**src/rtl/epl_correlator_if.sv**
```systemverilog
// Sample/code/dump inputs and dumped correlation results of the early/prompt/late correlator.
// The master side is the tracking channel and the slave side is the correlator.
interface epl_correlator_if #(
  parameter int IN_WIDTH  = 3,
  parameter int ACC_WIDTH = 16,
  parameter int CNT_WIDTH = 16
);
  logic                        sample_valid;
  logic signed [IN_WIDTH-1:0]  i_in;
  logic signed [IN_WIDTH-1:0]  q_in;
  logic                        code_early;
  logic                        code_prompt;
  logic                        code_late;
  logic                        dump;

  logic signed [ACC_WIDTH-1:0] i_early;
  logic signed [ACC_WIDTH-1:0] q_early;
  logic signed [ACC_WIDTH-1:0] i_prompt;
  logic signed [ACC_WIDTH-1:0] q_prompt;
  logic signed [ACC_WIDTH-1:0] i_late;
  logic signed [ACC_WIDTH-1:0] q_late;
  logic [CNT_WIDTH-1:0]        sample_count;
  logic                        overflow;
  logic                        acc_valid;

  modport master (
    output sample_valid, i_in, q_in, code_early, code_prompt, code_late, dump,
    input  i_early, q_early, i_prompt, q_prompt, i_late, q_late,
    input  sample_count, overflow, acc_valid
  );

  modport slave (
    input  sample_valid, i_in, q_in, code_early, code_prompt, code_late, dump,
    output i_early, q_early, i_prompt, q_prompt, i_late, q_late,
    output sample_count, overflow, acc_valid
  );
endinterface

```
**src/rtl/epl_correlator.sv**
```systemverilog
// Early/prompt/late correlator: wipes each valid I/Q sample off three code replicas
// and integrates the six products with saturation until the channel asserts dump.
module epl_correlator #(
  parameter int IN_WIDTH  = 3,
  parameter int ACC_WIDTH = 16,
  parameter int CNT_WIDTH = 16
) (
  input logic              clk,
  input logic              reset,
  epl_correlator_if.slave  bus
);
  localparam int LANES = 6;
  localparam logic signed [ACC_WIDTH-1:0] ACC_MAX = {1'b0, {(ACC_WIDTH-1){1'b1}}};
  localparam logic signed [ACC_WIDTH-1:0] ACC_MIN = {1'b1, {(ACC_WIDTH-1){1'b0}}};

  logic [2:0]           code_bits;
  logic [LANES-1:0]     clamp;
  logic                 valid_d;
  logic                 dump_d;
  logic                 ovf_int;
  logic                 overflow_q;
  logic                 acc_valid_q;
  logic [CNT_WIDTH-1:0] cnt;
  logic [CNT_WIDTH-1:0] cnt_next;
  logic [CNT_WIDTH-1:0] count_q;

  assign code_bits = {bus.code_late, bus.code_prompt, bus.code_early};

  // Lanes in order: I/Q early, I/Q prompt, I/Q late.
  for (genvar l = 0; l < LANES; l++) begin : g_lane
    logic signed [IN_WIDTH-1:0]  sample;
    logic                        code;
    logic signed [IN_WIDTH:0]    prod;
    logic signed [ACC_WIDTH:0]   wide;
    logic signed [ACC_WIDTH-1:0] acc;
    logic signed [ACC_WIDTH-1:0] sum;
    logic signed [ACC_WIDTH-1:0] dumped;
    logic                        clamp_l;

    assign sample = (l % 2 == 0) ? bus.i_in : bus.q_in;
    assign code   = code_bits[l/2];

    // One guard bit above the accumulator exposes any two's-complement wrap.
    always_comb begin
      wide = {acc[ACC_WIDTH-1], acc};
      if (valid_d) begin
        wide = wide + {{(ACC_WIDTH-IN_WIDTH){prod[IN_WIDTH]}}, prod};
      end
      clamp_l = (wide[ACC_WIDTH] != wide[ACC_WIDTH-1]);
      sum     = wide[ACC_WIDTH-1:0];
      if (clamp_l) begin
        sum = wide[ACC_WIDTH] ? ACC_MIN : ACC_MAX;
      end
    end

    assign clamp[l] = clamp_l;

    always_ff @(posedge clk) begin
      if (reset) begin
        prod   <= '0;
        acc    <= '0;
        dumped <= '0;
      end else begin
        if (!bus.sample_valid) begin
          prod <= '0;
        end else if (code) begin
          prod <= {sample[IN_WIDTH-1], sample};
        end else begin
          prod <= -{sample[IN_WIDTH-1], sample};
        end
        if (dump_d) begin
          dumped <= sum;
          acc    <= '0;
        end else begin
          acc <= sum;
        end
      end
    end
  end

  assign cnt_next = (valid_d && (cnt != '1)) ? cnt + 1'b1 : cnt;

  // A dump in stage 2 still folds in the stage-1 sample before closing the interval.
  always_ff @(posedge clk) begin
    if (reset) begin
      valid_d     <= 1'b0;
      dump_d      <= 1'b0;
      cnt         <= '0;
      ovf_int     <= 1'b0;
      count_q     <= '0;
      overflow_q  <= 1'b0;
      acc_valid_q <= 1'b0;
    end else begin
      valid_d     <= bus.sample_valid;
      dump_d      <= bus.dump;
      acc_valid_q <= dump_d;
      if (dump_d) begin
        count_q    <= cnt_next;
        overflow_q <= ovf_int | (|clamp);
        cnt        <= '0;
        ovf_int    <= 1'b0;
      end else begin
        cnt     <= cnt_next;
        ovf_int <= ovf_int | (|clamp);
      end
    end
  end

  assign bus.i_early      = g_lane[0].dumped;
  assign bus.q_early      = g_lane[1].dumped;
  assign bus.i_prompt     = g_lane[2].dumped;
  assign bus.q_prompt     = g_lane[3].dumped;
  assign bus.i_late       = g_lane[4].dumped;
  assign bus.q_late       = g_lane[5].dumped;
  assign bus.sample_count = count_q;
  assign bus.overflow     = overflow_q;
  assign bus.acc_valid    = acc_valid_q;
endmodule

```
**src/flat_wrapper.sv**
```systemverilog
// flat-port wrapper written by rule: the top's interface ports become plain ports
module epl_correlator_flat 
#(
  parameter int IN_WIDTH  = 3,
  parameter int ACC_WIDTH = 16,
  parameter int CNT_WIDTH = 16
)
  (clk, reset, bus_sample_valid, bus_i_in, bus_q_in, bus_code_early, bus_code_prompt, bus_code_late, bus_dump, bus_i_early, bus_q_early, bus_i_prompt, bus_q_prompt, bus_i_late, bus_q_late, bus_sample_count, bus_overflow, bus_acc_valid);
  epl_correlator_if #(.IN_WIDTH(IN_WIDTH), .ACC_WIDTH(ACC_WIDTH), .CNT_WIDTH(CNT_WIDTH)) bus_i ();
  input logic clk;
  input logic reset;
  input wire logic [$bits(bus_i.sample_valid)-1:0] bus_sample_valid;
  input wire logic [$bits(bus_i.i_in)-1:0] bus_i_in;
  input wire logic [$bits(bus_i.q_in)-1:0] bus_q_in;
  input wire logic [$bits(bus_i.code_early)-1:0] bus_code_early;
  input wire logic [$bits(bus_i.code_prompt)-1:0] bus_code_prompt;
  input wire logic [$bits(bus_i.code_late)-1:0] bus_code_late;
  input wire logic [$bits(bus_i.dump)-1:0] bus_dump;
  output wire logic [$bits(bus_i.i_early)-1:0] bus_i_early;
  output wire logic [$bits(bus_i.q_early)-1:0] bus_q_early;
  output wire logic [$bits(bus_i.i_prompt)-1:0] bus_i_prompt;
  output wire logic [$bits(bus_i.q_prompt)-1:0] bus_q_prompt;
  output wire logic [$bits(bus_i.i_late)-1:0] bus_i_late;
  output wire logic [$bits(bus_i.q_late)-1:0] bus_q_late;
  output wire logic [$bits(bus_i.sample_count)-1:0] bus_sample_count;
  output wire logic [$bits(bus_i.overflow)-1:0] bus_overflow;
  output wire logic [$bits(bus_i.acc_valid)-1:0] bus_acc_valid;
  assign bus_i.sample_valid = bus_sample_valid;
  assign bus_i.i_in = bus_i_in;
  assign bus_i.q_in = bus_q_in;
  assign bus_i.code_early = bus_code_early;
  assign bus_i.code_prompt = bus_code_prompt;
  assign bus_i.code_late = bus_code_late;
  assign bus_i.dump = bus_dump;
  assign bus_i_early = bus_i.i_early;
  assign bus_q_early = bus_i.q_early;
  assign bus_i_prompt = bus_i.i_prompt;
  assign bus_q_prompt = bus_i.q_prompt;
  assign bus_i_late = bus_i.i_late;
  assign bus_q_late = bus_i.q_late;
  assign bus_sample_count = bus_i.sample_count;
  assign bus_overflow = bus_i.overflow;
  assign bus_acc_valid = bus_i.acc_valid;
  epl_correlator #(.IN_WIDTH(IN_WIDTH), .ACC_WIDTH(ACC_WIDTH), .CNT_WIDTH(CNT_WIDTH)) u_core (.clk(clk), .reset(reset), .bus(bus_i));
endmodule
```
**config.mk**
```make
export PLATFORM = ihp-sg13g2
export DESIGN_NAME = epl_correlator_flat
export DESIGN_NICKNAME = d
export VERILOG_FILES = /design/src/rtl/epl_correlator_if.sv /design/src/rtl/epl_correlator.sv /design/src/flat_wrapper.sv
export SDC_FILE = /design/constraint.sdc
export NUM_CORES = 1
export LEC_CHECK = 0
export ABC_AREA = 1
export BUFFER_PORTS_ARGS = -buffer_cell sg13g2_buf_4
export CAP_MARGIN = 20
export CORE_MARGIN = 30
export CORE_UTILIZATION = 45
export CTS_CLUSTER_SIZE = 8
export DETAILED_ROUTE_END_ITERATION = 6
export HOLD_SLACK_MARGIN = 0.08
export PLACE_DENSITY = 0.63
export SYNTH_ARGS = -nofsm -noshare
export SYNTH_HDL_FRONTEND = slang
export SYNTH_SLANG_ARGS = --single-unit
```
**constraint.sdc**
```tcl
create_clock -name clk -period 2 [get_ports clk]
set_clock_uncertainty 0.05 [all_clocks]
set_input_delay 0.1 -clock clk [delete_from_list [all_inputs] [get_ports clk]]
set_output_delay 0.1 -clock clk [all_outputs]
set_load 0.1 [all_outputs]
```
* Yosys cells after proc, flatten, opt, wreduce, memory -nomap -nowiden *
Index checks and enable logic that the tools add are counted.
W data, S select, Z words.

cells by class
  $add $sub $neg = 9
  equality and inequality tests = 7
  multiplexer cells = 25
  bitwise gates (word level) = 2
  reduce and logical (&&, ||, !) cells = 4

operator list
  kind                     count
  $mux W16                 13
  $add A16 B4 Y17          6
  $mux W17                 6
  $mux W4                  6
  $add A16 B1 Y16 const B  1
  $ne A16 B16 Y1 const B   1
  $neg A4 Y4               2
  $ne A1 B1 Y1             6
  $reduce_or A6 Y1         1
  $reduce_or A2 Y1         2
  $logic_and A1 B1 Y1      1
  $not A1 Y1               1
  $or A1 B1 Y1             1

storage, ports and cells
  register bits after elaboration = 253
  output and inout port bits = 114

* Logic depth before layout (Yosys ltp) *
Gate-level depths: netlist of run 1.

  depth in word-level cells = 5
  mapped depth = 26
  depth with buffers taken out = 26

* Worst setup path after synthesis of run 1 *
No wires, ideal clock.

  kind = flip-flop to flip-flop
  from = reg, netlist name u_core.g_lane[2].prod[0]
  to = reg u_core.g_lane[4].dumped[0] (netlist: u_core.bus.i_late[0])
  arrival time = 1.816 ns
  data required time = 1.820 ns
  slack = 0.004 ns
  cell stages (with the launch flop) = 27
  buffers on the path = 2
  clock period less this slack = 1.996 ns
  cell sequence = dfrbpq_1 > nand2_2 > o21ai_1 > nand2_2 > nand2_2 > nand2_2 > nand2_2 > nand3_1 > nand2_1 > inv_2 > nor2_2 > inv_2 > o21ai_1 > nand3_1 > nand2_2 > nand3_1 > nand2_2 > nand3_1 > nand2_2 > nand2_2 > nand2_2 > nand3_1 > buf_4 > buf_8 > o21ai_1 > nand2_1 > o21ai_1

RTL lines
  item                  line                  RTL
  to (signal assigned)  epl_correlator.sv:72  dumped <= sum;
  to (decl)             epl_correlator.sv:37  logic signed [ACC_WIDTH-1:0] dumped;

==> flow_results.org, run 1 <==
** GRT
- The first global-routing pass estimated ~94 mm of wire.
- Remaining global-route overflow :: 0
- Antenna violations before repair :: 0
- Entering global routing, the biggest net connects 9 pins.
- Tot GR Track Use :: 0.0860
- The number of global-route vias before repair came to about 14,000.

** Worst setup path
- Slowest library cell on the worst path :: sg13g2_dfrbpq_2
- Cell repeated most along the worst path :: sg13g2_buf_1
- Critical-path maximum fanout :: 3
- On the worst path, the slowest cell contributes a delay of 0.20 ns.
- At the worst endpoint, the arrival time is between 2 and 3 ns.
- Startpoint-to-endpoint class of the critical path :: flop to flop
- STA puts the critical path data required time at around 2.1 ns.
- Worst setup SP type :: flop
- Crit end category :: flop

** Pwr
- Switching power :: 2.16 mW
- Power consumption :: about 12 mW
- Largest voltage drop on the vdd net :: roughly 7.0 mV
- For this design the static power due to leakage is around 1500 nW.
- Share of power burned in combinational logic :: 0.078
- Fraction of power consumed by the clock network :: 0.349
- The share of total power dissipated in sequential elements is 0.574.
- Power density normalized to cell area :: about 320 nW/um2
- Of the total power, the share spent switching nets is 0.179.
- The internal power of the cells totals 9.92 mW.

** STA
- Tcrit/Tclk final :: 1.25
- Post-route worst hold slack :: 0.0919 ns
- Setup repair after global routing could not meet its margin everywhere.
- Setup violations remaining at the end of the flow were counted as between 150 and 200.
- The count of final max-slew check failures is 0.
- For the pin with the worst max-slew slack, the measured transition is approximately 0.39 ns.
- The number of failing hold endpoints at the final stage was 0.
- Final worst setup slack :: -0.506 ns
- Measured against its own limit, the worst slew margin works out to 0.846.
- The max-fanout violation count is 0.
- Timing would allow up to 399 MHz.
- Subtracting the final worst setup slack from the clock period gives 2.51 ns.

** Synth
- Averaged over all synthesized cells, the footprint is approximately 15 um2.
- Register bit total from synthesis :: around 250
- Yosys warning total :: 1
- For this run, the register share of the synthesized area comes to 0.469.
- Synthesis instantiated 33 different standard cells from the library.
- The most used flip-flop cell after synthesis is sg13g2_dfrbpq_1.
- After synthesis the cells add up to approximately 26,000 um2.
- In the synthesized netlist, the number of instances is ~1,800.

** Placed design
- At the end of routability-driven placement, the weighted congestion stood at roughly 0.5.
- Half-perimeter wire length after detailed placement :: between 40 and 50 mm
- Post-Place Cells :: 2,425
- Total placed instance area :: approximately 32,000 um2
- During placement, the flow inserted port buffers numbering roughly 130.

** Layout
- The filler cells instantiated in the layout total roughly 2,900.
- Nets :: 2,821
- Inserted Diodes :: 0
- Excluding fillers, the count of instances in the completed layout stands at between 2,000 and 3,000.
- Post-synthesis to final-layout area growth :: 44.7%
- Finished Cell Area :: ~38,000 um2
- For this run, the share of the core covered by cells in the final layout is 0.659.
- Of the cells placed in the final design, the portion with a size suffix greater than 1 is 0.226.

** Outcome
- Violated checks :: negative setup slack
- The flow ran to the end, but the final reports show violations.

** Floorplan
- The die covers 90,300 um2.
- Die width :: between 300 and 400 um
- # rows :: 63
- Well-tap cell count :: 0
- In this run the count of I/O pins placed on the die edge is roughly 130.
- The initial utilization of the core area, before any placement, comes to 0.455.
- The region available for standard cell placement spans 57,200 um2.
- In this run the vertical extent of the chip is roughly 300 um.

** Clocking
- Clock Pin Slew Worst Setup and Hold Paths :: 0.03 ns
- Cell at the root of the clock tree :: sg13g2_buf_8
- The clock tree synthesis step divided the H-tree into 3 levels.
- CTS Sinks :: approximately 250
- TritonCTS built the clock tree.
- In this run the deepest clock path goes through 3 buffers.
- The number of clock buffers added by TritonCTS is 41.
- At the later pin of the worst-skew pair, clock insertion delay measures approximately 0.29 ns.

** Routing
- Post-route DRC :: 0
- Highest metal layer with signal wires :: Metal5
- Metal3 wire length :: 23.3 mm
- After the first detailed-routing iteration, the DRC count stood at 811.
- After detailed routing, the number of vias per cell comes to around 5.3.
- First-pass DRT Iterations :: 5
- WL/cell :: ~22 um
- Antenna violation net count after detailed routing :: 0
- Total number of vias :: 14,800
- Final wirelength :: 61.4 mm
- WL Metal4 :: 3.47 mm
- The detailed router put a total of ~35 mm of wire on Metal2.

** Job
- Max-cap violation count :: 0

** Hold path
- Worst hold-check path type :: primary input to flop
[per-layer routing]
layer / vias up / track usage
Metal4: 2 / 0.00638
Metal5: - / 0
Metal1: 7795 / -
Metal2: 6474 / 0.228
Metal3: 498 / 0.121
[cells in the final DEF, fill, tap and decap left out, types with 41 or more instances in the layout]
cell,count
sg13g2_xnor2_1,56
sg13g2_nand3_1,75
sg13g2_dfrbpq_1,244
sg13g2_a21oi_1,88
sg13g2_nand2_1,234
sg13g2_inv_1,89
sg13g2_buf_16,41
sg13g2_o21ai_1,200
sg13g2_buf_1,593
sg13g2_a21o_1,48
sg13g2_buf_4,139
sg13g2_xor2_1,74
sg13g2_buf_2,59
sg13g2_nand2_2,174
sg13g2_nor2_1,107
sg13g2_a21oi_2,81
sg13g2_tiehi,249
[timing repair]
item                       in CTS  in global routing
pin swaps                      66                 86
hold endpoints to repair       21                  0
hold buffers                   16                  0
setup endpoints to repair     191                196
gates resized for setup       200                166
setup buffers                 301                102
[stage by stage]
step / setup WS (ns) / setup TNS, ns
global route: -0.673 / -76.04
CTS: -0.211 / -21.32
detailed placement: -0.304 / -32.37
finish: -0.506 / -39.50
global placement: -0.275 / -22.49
floorplan: 0.00391 / 0
[state kept, by name (all words and copies together) (netlist names), 16 cells and up]
name and cells:
u_core.g_lane.acc 96, u_core.g_lane.prod 20, u_core.cnt 16, u_core.bus.q_early 16, u_core.bus.i_late 16, u_core.bus.q_late 16, u_core.bus.i_prompt 16, u_core.bus.sample_count 16
u_core.bus.i_early 16, u_core.bus.q_prompt 16
[path summary, 6_finish.rpt]
path                                               start                        to  slack [ns]  cells after the start
worst max-delay path            u_core.g_lane[1].prod[0]      u_core.bus.q_late[2]       -0.51                     28
worst min-delay path                    bus_sample_valid  u_core.g_lane[5].prod[2]        0.09                      3
worst max register to register  u_core.g_lane[1].prod[0]      u_core.bus.q_late[2]       -0.51                     28
worst min register to register    u_core.bus.i_prompt[8]    u_core.bus.i_prompt[8]        0.24                      2
[cells in the mapped netlist, types with 4 or more instances]
| library cell | instances | area (um2) |
|---|---|---|
| sg13g2_a21o_1 | 48 | 610 |
| sg13g2_a21oi_1 | 168 | 1520 |
| sg13g2_a22oi_1 | 5 | 54.2 |
| sg13g2_and2_1 | 19 | 172 |
| sg13g2_and3_1 | 4 | 50.8 |
| sg13g2_buf_1 | 60 | 435 |
| sg13g2_buf_2 | 17 | 154 |
| sg13g2_buf_4 | 19 | 276 |
| sg13g2_buf_8 | 7 | 165 |
| sg13g2_dfrbpq_1 | 249 | 12200 |
| sg13g2_inv_1 | 119 | 648 |
| sg13g2_inv_2 | 9 | 65.3 |
| sg13g2_nand2_1 | 331 | 2400 |
| sg13g2_nand2_2 | 77 | 838 |
| sg13g2_nand2b_1 | 32 | 290 |
| sg13g2_nand3_1 | 75 | 680 |
| sg13g2_nand3b_1 | 5 | 63.5 |
| sg13g2_nand4_1 | 6 | 65.3 |
| sg13g2_nor2_1 | 144 | 1050 |
| sg13g2_nor2b_1 | 16 | 145 |
| sg13g2_nor3_1 | 24 | 218 |
| sg13g2_o21ai_1 | 200 | 1810 |
| sg13g2_xnor2_1 | 56 | 813 |
| sg13g2_xor2_1 | 74 | 1070 |
[cells by family after synthesis]
group | synth area share
flops | 0.469
other cells | 0.000279
xor+xnor | 0.0725
buf+inv | 0.0705
simple gates | 0.234
compound gates | 0.154
[critical path, delay by kind of cell, from the launching register on]
kind,cells,cell delay (ns)
buf+inv,21,1.52
compound gates,3,0.34
xor+xnor,1,0.11
simple gates,3,0.15
flops,1,0.20
[area by class of cell]
cell class	instances	area (um2)	area share
clock buffers	42	1710	0.0454
clock inverters	1	5.44	0.000145
inverters	128	791	0.0210
multi-input cells	1295	13000	0.345
flip-flops and latches	249	12200	0.324
tie cells	249	1810	0.0480
repair buffers	844	8160	0.217
[power groups by stage]
stage / sequential, mW / clock [mW] / combinational [mW]
detailed placement: 6.98 / 0 / 0.819
finish: 6.93 / 4.21 / 0.942
floorplan: 7.08 / 0 / 0.449
global route: 6.94 / 4.44 / 1.04
CTS: 6.93 / 4.27 / 0.890
global placement: 6.98 / 0 / 0.803
Note: power is estimated with default switching activity, not from simulation.
==> run 2: changes to the inputs <==
Settings changed: REMOVE_ABC_BUFFERS set to 1.
==> run 2 against run 1 <==
Against the previous run:
- the run still ends with negative setup slack unresolved
- core utilization down 0.85 points
- worst setup slack gained 0.20 ns
- combinational power decreased by 1%
- sequential power hardly changed
- routed wire length decreased by 4.9%
- critical endpoint is now u_core.bus.q_early[1]
==> flow_results.org, run 2 (synthesis gave the netlist of run 1 again) <==
** Outcome
- Outcome :: complete, but fails checks
- The final reports fail on negative setup slack.

** GRT
- The largest net degree at the start of global routing is 9 (unchanged).
- The total grt overflow was 0 (unchanged).
- Via count of the first global-routing pass :: 14,000 (-3.0%)
- The wire length of the first global-routing pass was 90.0 mm (-4.3%).
- The initial antenna violation count is 0 (unchanged).
- The global-route total usage across every layer was 0.0821 (-0.00388).

** Layout
- The share of cells above drive strength 1 is 0.220 (-0.00574).
- Fill cell count :: 2,951 (+3.3%)
- Inserted Diodes :: 0 (unchanged)
- The register with the most flip-flops in the final layout is u_core.g_lane.acc.
- The number of flip-flops under the largest register name is 96 (unchanged).
- The cell area after layout was 37,200 um2 (-1.3%).
- Compared with the post-synthesis result, the final layout area differs by 42.9%.
- Registers with the most flip-flops :: u_core.g_lane.acc: 96 flops, u_core.g_lane.prod: 20 flops
- The final non-filler cell total came to 2,704 (-3.7%).
- Most used cells in the layout excluding fill and tap cells :: sg13g2_buf_1, sg13g2_nand2_1, sg13g2_tiehi
- The area of the multi-input gates is 12,900 um2 (-0.80%).
- Leaving out fill and tap cells, the most frequent cell in the layout is sg13g2_buf_1.
- Nets :: 2,717 (-3.7%)
- Register area :: 12,200 um2 (about the same)
- The final core utilization is 0.651 (-0.00854).

** STA
- Summed negative setup slack over all endpoints :: -33.42 ns (+6.08 ns)
- The headroom to the max-slew limit came to 0.869 (+0.0235).
- The final period demand of the worst path is 2.31 ns (-0.199 ns).
- The fraction of the cycle the final worst path needs came to 1.15 (-0.0996).
- The transition at the pin with the smallest max-transition slack was 0.328 ns (-0.0590 ns).
- Post-route worst hold slack :: 0.127 ns (+0.0355 ns)
- Count of final setup violators :: 189 (-1.6%)
- Pins over their fanout limit :: 0 (unchanged)
- The highest clock rate was 433 MHz (+8.6%).
- The minimum setup slack in the final design was -0.307 ns (+0.199 ns).
- Max-slew violation count :: 0 (unchanged)
- Final Hold Fails :: 0 (unchanged)
- Setup repair after global routing could not meet its margin everywhere.

** Pwr
- Largest voltage drop on the vdd net :: 8.01 mV (+14%)
- Power share of the sequential group :: 0.574 (about the same)
- The cell internal power dissipation came to 9.92 mW (about the same).
- Power density normalized to cell area :: 325 nW/um2 (+1.3%)
- The combinational fraction of design power came to 0.077 (about the same).
- Power consumption :: 12.1 mW (about the same)
- Cell leakage power :: 1500 nW (+1.2%)
- Fraction of power consumed by the clock network :: 0.349 (about the same)
- Switching power :: 2.16 mW (about the same)
- Switching portion of total power :: 0.179 (about the same)

** Routing
- WL/cell :: 21.6 um (-1.3%)
- Post-route DRC :: 0 (unchanged)
- Metal3 wire length :: 23.3 mm (about the same)
- WL Metal4 :: 2.32 mm (-33%)
- The via count was 14,000 (-5.5%).
- The wire length on Metal2 was 32.8 mm (-5.3%).
- The number of DRC markers in iteration 0 is 653 (-19%).
- The final antenna-violating net count was 0 (unchanged).
- First-pass DRT Iterations :: 5 (unchanged)
- The detailed-route vias per instance came to 5.16 (-1.8%).
- Final wirelength :: 58.4 mm (-4.9%)

** Clocking
- Maximum number of buffers from clock root to sink :: 3 (unchanged)
- TritonCTS built the clock tree.
- CTS Sinks :: 249 (unchanged)
- CTS placed an instance of sg13g2_buf_8 at the clock tree root.
- Clock Pin Slew Worst Setup and Hold Paths :: 0.03 ns (about the same)
- The TritonCTS buffer count is 41 (unchanged).
- The source-to-sink clock delay at the later pin of the worst-skew pair is 0.30 ns (about the same).
- H-tree depth :: 3 (unchanged)

** Floorplan
- Die Ht :: 300 um (unchanged)
- Die width :: 300 um (unchanged)
- The placeable core region came to 57,200 um2 (unchanged).
- The cell row count is 63 (unchanged).
- Starting density of the core :: 0.455 (unchanged)
- Die Outline Area :: 90,300 um2 (unchanged)
- The tap cell count came to 0 (unchanged).
- IO Count :: 127 (unchanged)

** Worst setup path
- Slowest library cell on the worst path :: sg13g2_dfrbpq_2
- STA classifies the critical path startpoint as a flop.
- Critical-path maximum fanout :: 7 (+4)
- The data arrival time of the critical path was 2.43 ns (-0.19 ns).
- Cell chain of the critical path :: nand2_2, o21ai_1, nand2_2, nand2_2, nand3b_1, nand2_2, and2_2, nand2_2, nand2_2, nand3_1, nand2_2, nand3_1, nand2_2, nand3_1, nand2_2, nand3_1, a21oi_1, nand3_1, buf_8, buf_8, a21oi_2, a21o_1
- Critical path required time :: 2.13 ns (+0.02 ns)
- Stage delay of the slowest cell on the critical path :: 0.22 ns (+0.02 ns)
- Crit end category :: flop
- The kind of cell with the highest combined delay along the critical path is simple AND/OR/NAND/NOR gates.
- Crit path buffers/inverters :: 2 (-90%)
- Counting stages on the worst path, the most repeated cell is sg13g2_nand2_2.
- Startpoint-to-endpoint class of the critical path :: flop to flop

** Placed design
- The worst slack after detailed placement was -0.286 ns (+0.0176 ns).
- Post-Place Cells :: 2,415 (-0.41%)
- The count of input and output buffers was 126 (unchanged).
- Total placed instance area :: 31,500 um2 (-0.38%)
- Final GP Congestion :: 0.498 (+0.97%)
- The HPWL after detailed placement is 41.6 mm (-2.7%).

** Hold path
- Worst hold-check path type :: primary input to flop

** Job
- Max-cap violation count :: 0 (unchanged)
run 2: cell count changes in the layout (fill, tap and decap cells not counted), sizes merged:
| cell | previous run | this run |
|---|---|---|
| buf | 870 | 767 |
| dlygate4sd3 | 16 | 15 |
run 2: timing repair:
item	CTS	global route
resized for setup	230	144
endpoints found under the hold margin	22	0
endpoints found under the setup margin	188	196
hold buffers	15	0
setup buffers	228	65
pin swaps	51	63
run 2: worst paths after layout:
kind / from / to / slack [ns] / depth (start not counted)
worst min register to register: u_core.bus.i_prompt[9] / u_core.bus.i_prompt[9] / 0.24 / 2
worst min-delay path: bus_sample_valid / u_core.valid_d / 0.13 / 3
worst max register to register: u_core.g_lane[1].prod[0] / u_core.bus.q_early[1] / -0.31 / 22
worst max-delay path: u_core.g_lane[1].prod[0] / u_core.bus.q_early[1] / -0.31 / 22
run 2: power groups by stage:
stage	logic (mW)	registers, mW	clock network (mW)
floorplan	0.397	7.11	0
global placement	0.794	6.98	0
detailed placement	0.808	6.99	0
CTS	0.885	6.93	4.27
global route	1.03	6.94	4.45
finish	0.931	6.93	4.22
run 2: final cells by class:
type / instances / area share
Inverter: 128 / 0.0212
Clock inverter: 1 / 0.000146
Sequential cell: 249 / 0.328
Multi-Input combinational cell: 1295 / 0.346
Clock buffer: 42 / 0.0460
Tie cell: 249 / 0.0486
Timing Repair Buffer: 740 / 0.209
run 2: worst register-to-register path, delay by kind of cell (launching register included):
| kind | cells | stage delay [ns] |
|---|---|---|
| compound gates | 4 | 0.44 |
| buf+inv | 2 | 0.24 |
| flops | 1 | 0.22 |
| simple gates | 16 | 1.25 |
run 2: per-layer routing:
metal	vias to the layer above	GRT usage	share of wire
Metal5	-	0	0
Metal4	0	0.00568	0.040
Metal3	318	0.124	0.40
Metal2	6084	0.208	0.56
Metal1	7561	-	-
==> run 3: changes to the inputs <==
Settings changed: ABC_AREA 1 to not set, CORE_MARGIN 30 to 20, CTS_CLUSTER_DIAMETER set to 100.
==> run 3 against run 2 <==
Against the previous run:
- largest power group unchanged
- count of clock-buffer cells in the layout is the same
- combinational power shrank 0.6%
- critical path depth shrank 14
- global-route usage grew 0.93 points
- via count shrank 6.9%
- cell area shrank 15%
- fmax grew 30%
- core utilization shrank 11 points
- the flow now finishes without violations
- worst hold slack gained 0.11 ns
==> flow_results.org, run 3 <==
** Outcome
- The flow ran to the end, and the final reports show no timing, DRC or antenna violations.

** Layout
- Registers with the most flip-flops :: u_core.g_lane.acc: 96 flops, u_core.g_lane.prod: 20 flops
- Footprint of the multi-input gates :: 12,500 um2 (-3.3%)
- The number of flip-flops under the largest register name came to 96 (unchanged).
- The share of cells above drive strength 1 came to 0.0943 (-0.126).
- Most used cells in the layout excluding fill and tap cells :: sg13g2_dfrbpq_1, sg13g2_tiehi, sg13g2_o21ai_1
- Fill cell count :: 3,283 (+11%)
- The total number of nets in the final design came to 2,135 (-21%).
- Inserted Diodes :: 0 (unchanged)
- Post-synthesis to final-layout area growth :: 18.6%
- Register area :: 12,200 um2 (about the same)
- Most flop-heavy register :: u_core.g_lane.acc

** Floorplan
- The area enclosed by the die boundary came to 80,000 um2 (-11%).
- # rows :: 63 (unchanged)
- Die Ht :: 283 um (-5.9%)
- Core Area :: 57,700 um2 (+1.0%)
- The width of the die was 283 um (-5.9%).
- Starting density of the core :: 0.459 (+0.00407)
- IO Count :: 127 (unchanged)
- The tap cell count is 0 (unchanged).

** STA
- The number of failing hold endpoints at the final stage was 0 (unchanged).
- Final worst setup slack :: 0.225 ns (+0.532 ns)
- Fmax achieved :: 563 MHz (+30%)
- The smallest hold slack came to 0.233 ns (+0.105 ns).
- Setup repair after global routing left no endpoint under its margin.
- The fraction of the cycle the final worst path needs was 0.887 (-0.266).
- Slew @ Worst Pin :: 0.435 ns (+0.107 ns)
- The final period demand of the worst path is 1.77 ns (-0.532 ns).
- The headroom to the max-slew limit came to 0.827 (-0.0426).
- The final number of setup-violating endpoints is 0 (-100%).
- The count of final max-slew check failures came to 0 (unchanged).
- The max-fanout violation count was 0 (unchanged).

** Job
- The max-capacitance violation count is 0 (unchanged).

** Pwr
- The cell internal power dissipation was 9.89 mW (-0.29%).
- Largest voltage drop on the vdd net :: 13.6 mV (+70%)
- The combinational fraction of design power came to 0.076 (about the same).
- The portion of total power attributed to sequential cells came to 0.575 (about the same).
- Cell leakage power :: 1800 nW (+20%)
- Fraction of power consumed by the clock network :: 0.349 (about the same)
- The switching power as a share of total power is 0.185 (+0.00632).
- The total power consumption of the routed design was 12.1 mW (+0.48%).
- Power density normalized to cell area :: 386 nW/um2 (+19%)
- Switching power :: 2.24 mW (+4.0%)

** Synth
- The part of the Yosys area used for sequential elements is 0.460 (-0.00874).
- Netlist Area Pre-Place :: 26,500 um2 (+1.9%)
- Yosys warning total :: 1 (unchanged)
- Most frequently used cell type in the post-synthesis netlist :: sg13g2_dfrbpq_1
- The share of the synthesized area in the top cell type is 0.460 (-0.00874).
- Register bit total from synthesis :: 249 (unchanged)
- The most used flip-flop cell after synthesis is sg13g2_dfrbpq_1.
- Mean cell area of the mapped netlist :: 15.2 um2 (+3.9%)
- Ranking of synthesized cells by instance count :: sg13g2_dfrbpq_1, sg13g2_o21ai_1, sg13g2_a21oi_1, sg13g2_nor2_1, sg13g2_nand2_1
- Most area-consuming cells after synthesis :: sg13g2_dfrbpq_1, sg13g2_o21ai_1, sg13g2_a21oi_1, sg13g2_nor2_1, sg13g2_nand2_1
- The synthesized instance count was 1,743 (-2.0%).
- Of all cell types, the one taking the most synthesized area is sg13g2_dfrbpq_1.
- Distinct cell type count of the synthesized netlist :: 37 (+12%)

** Placed design
- The final weighted congestion of routability-driven global placement was 0.503 (+1.1%).
- Half-perimeter wire length after detailed placement :: 44.3 mm (+6.3%)
- Worst slack at placement :: 0.197 ns (+0.483 ns)
- Buffers added on ports :: 126 (unchanged)

** Routing
- First-pass DRT Iterations :: 4 (-1)
- The routed length on Metal4 is 2.16 mm (-7.2%).
- Antenna violation net count after detailed routing :: 0 (unchanged)
- Sum of routed wire segments on Metal2 :: 29.2 mm (-11%)
- The DRC violation count after routing is 0 (unchanged).
- The wire length on Metal3 came to 25.0 mm (+7.4%).
- WL/cell :: 26.6 um (+23%)
- Vias per inst :: 6.13 (+19%)
- Final wirelength :: 56.4 mm (-3.5%)
- The via count came to 13,000 (-6.9%).
- Initial detailed-routing violation count :: 787 (+21%)

** GRT
- The initial antenna violation count is 0 (unchanged).
- The wire length of the first global-routing pass is 87.9 mm (-2.4%).
- The number of global-route vias before repair was 13,000 (-7.5%).
- The total grt overflow was 0 (unchanged).
- The largest net degree at the start of global routing came to 9 (unchanged).
- Tot GR Track Use :: 0.0914 (+0.00934)

** Clocking
- The tree is rooted in a sg13g2_buf_8.
- CTS tree :: done
- Maximum number of buffers from clock root to sink :: 3 (unchanged)
- The TritonCTS buffer count is 41 (unchanged).
- The clock-pin transition on the worst setup and hold timing paths came to 0.03 ns (about the same).
- CTS Sinks :: 249 (unchanged)
- H-tree depth :: 3 (unchanged)
- The total of cells resized after clock tree synthesis came to 0 (-100%).
- Clock latency of the later-clocked register in the worst-skew pair :: 0.30 ns (about the same)

** Hold path
- Worst hold-check path type :: flop to flop
- Instance count along the most critical hold path :: 2 (-1)

** Worst setup path
- The worst setup path is of the flop to flop kind.
- Path depth of the worst reg2reg path :: 8 (-64%)
- STA classifies the critical path startpoint as a flop.
- The required time at the endpoint of the critical path was 2.13 ns (about the same).
- Crit end category :: flop
- Critical path data arrival time :: 1.90 ns (-0.53 ns)
- Critical-path maximum fanout :: 7 (unchanged)
## run 3: cell types whose count changed after synthesis, moves of 27 or more
| cell | previous run | this run |
|---|---|---|
| sg13g2_nand2_1 | 331 | 138 |
| sg13g2_nand2_2 | 77 | 2 |
| sg13g2_inv_1 | 119 | 52 |
| sg13g2_buf_1 | 60 | 114 |
| sg13g2_xor2_1 | 74 | 34 |
| sg13g2_and2_1 | 19 | 58 |
| sg13g2_nand4_1 | 6 | 42 |
| sg13g2_nor3_1 | 24 | 59 |
| sg13g2_nor4_1 | 2 | 36 |
| sg13g2_nand3_1 | 75 | 48 |
## run 3: repair_timing
| action | in CTS | in global routing |
|---|---|---|
| setup buffers | 0 | 1 |
| setup endpoints to repair | 0 | 1 |
| hold buffers | 16 | 0 |
| endpoints found under the hold margin | 26 | 0 |
## run 3: critical path: stages, from the launching register on
cell and delay [ns]:
sg13g2_dfrbpq_1 0.22, sg13g2_a21o_1 0.14, sg13g2_a221oi_1 0.38, sg13g2_buf_1 0.24, sg13g2_o21ai_1 0.16, sg13g2_o21ai_1 0.15
sg13g2_xor2_1 0.13, sg13g2_nand2_1 0.09, sg13g2_a21oi_1 0.09
## run 3: logic make-up after synthesis
logic type,Yosys count,synth area share
other,1,0.000274
DFF,249,0.460
buffers and inverters,227,0.0701
muxes,14,0.00958
AOI/OAI and AO/OA,443,0.161
and+or+nand+nor,718,0.249
xor gates and xnor gates,91,0.0498
## run 3: metal layers
layer   global-route usage  vias up  part of all wire
Metal5                   0        -          0.000089
Metal4            0.000268        2             0.038
Metal3               0.144      399              0.44
Metal2               0.230     5881              0.52
Metal1                   -     6717                 -
## run 3: power by group through the flow
stage	sequential (mW)	clock (mW)	combinational, mW
global placement	7.03	0	0.892
detailed placement	7.03	0	0.897
global route	6.99	4.46	1.01
floorplan	7.28	0	0.344
finish	6.98	4.24	0.925
CTS	6.98	4.29	0.923
## run 3: worst paths after layout
kind | start | end | slack [ns]
max | u_core.g_lane[1].prod[0] | u_core.g_lane[1].acc[5] | 0.23
min | u_core.bus.i_early[14] | u_core.bus.i_early[14] | 0.23
max reg2reg | u_core.g_lane[1].prod[0] | u_core.g_lane[1].acc[5] | 0.23
min reg2reg | u_core.bus.i_early[14] | u_core.bus.i_early[14] | 0.23
## run 3: final cells by class
| cell class | instances | share of cell area |
|---|---|---|
| Clock buffer | 42 | 0.0543 |
| Clock inverter | 1 | 0.000173 |
| Inverter | 52 | 0.00900 |
| Multi-Input combinational cell | 1266 | 0.396 |
| Sequential cell | 249 | 0.388 |
| Tie cell | 249 | 0.0574 |
| Timing Repair Buffer | 263 | 0.0953 |
## run 3: stage by stage
step / std cells / setup TNS [ns] / area, um2 / util
final: 2122 / 0 / 31500 / 0.545
after global routing: 2122 / 0 / 31500 / 0.545
after CTS: 2121 / 0 / 31400 / 0.545
after detailed placement: 2062 / 0 / 29500 / 0.510
after global placement: 2062 / 0 / 29500 / 0.510
after floorplan: 1816 / -202.35 / 26700 / -
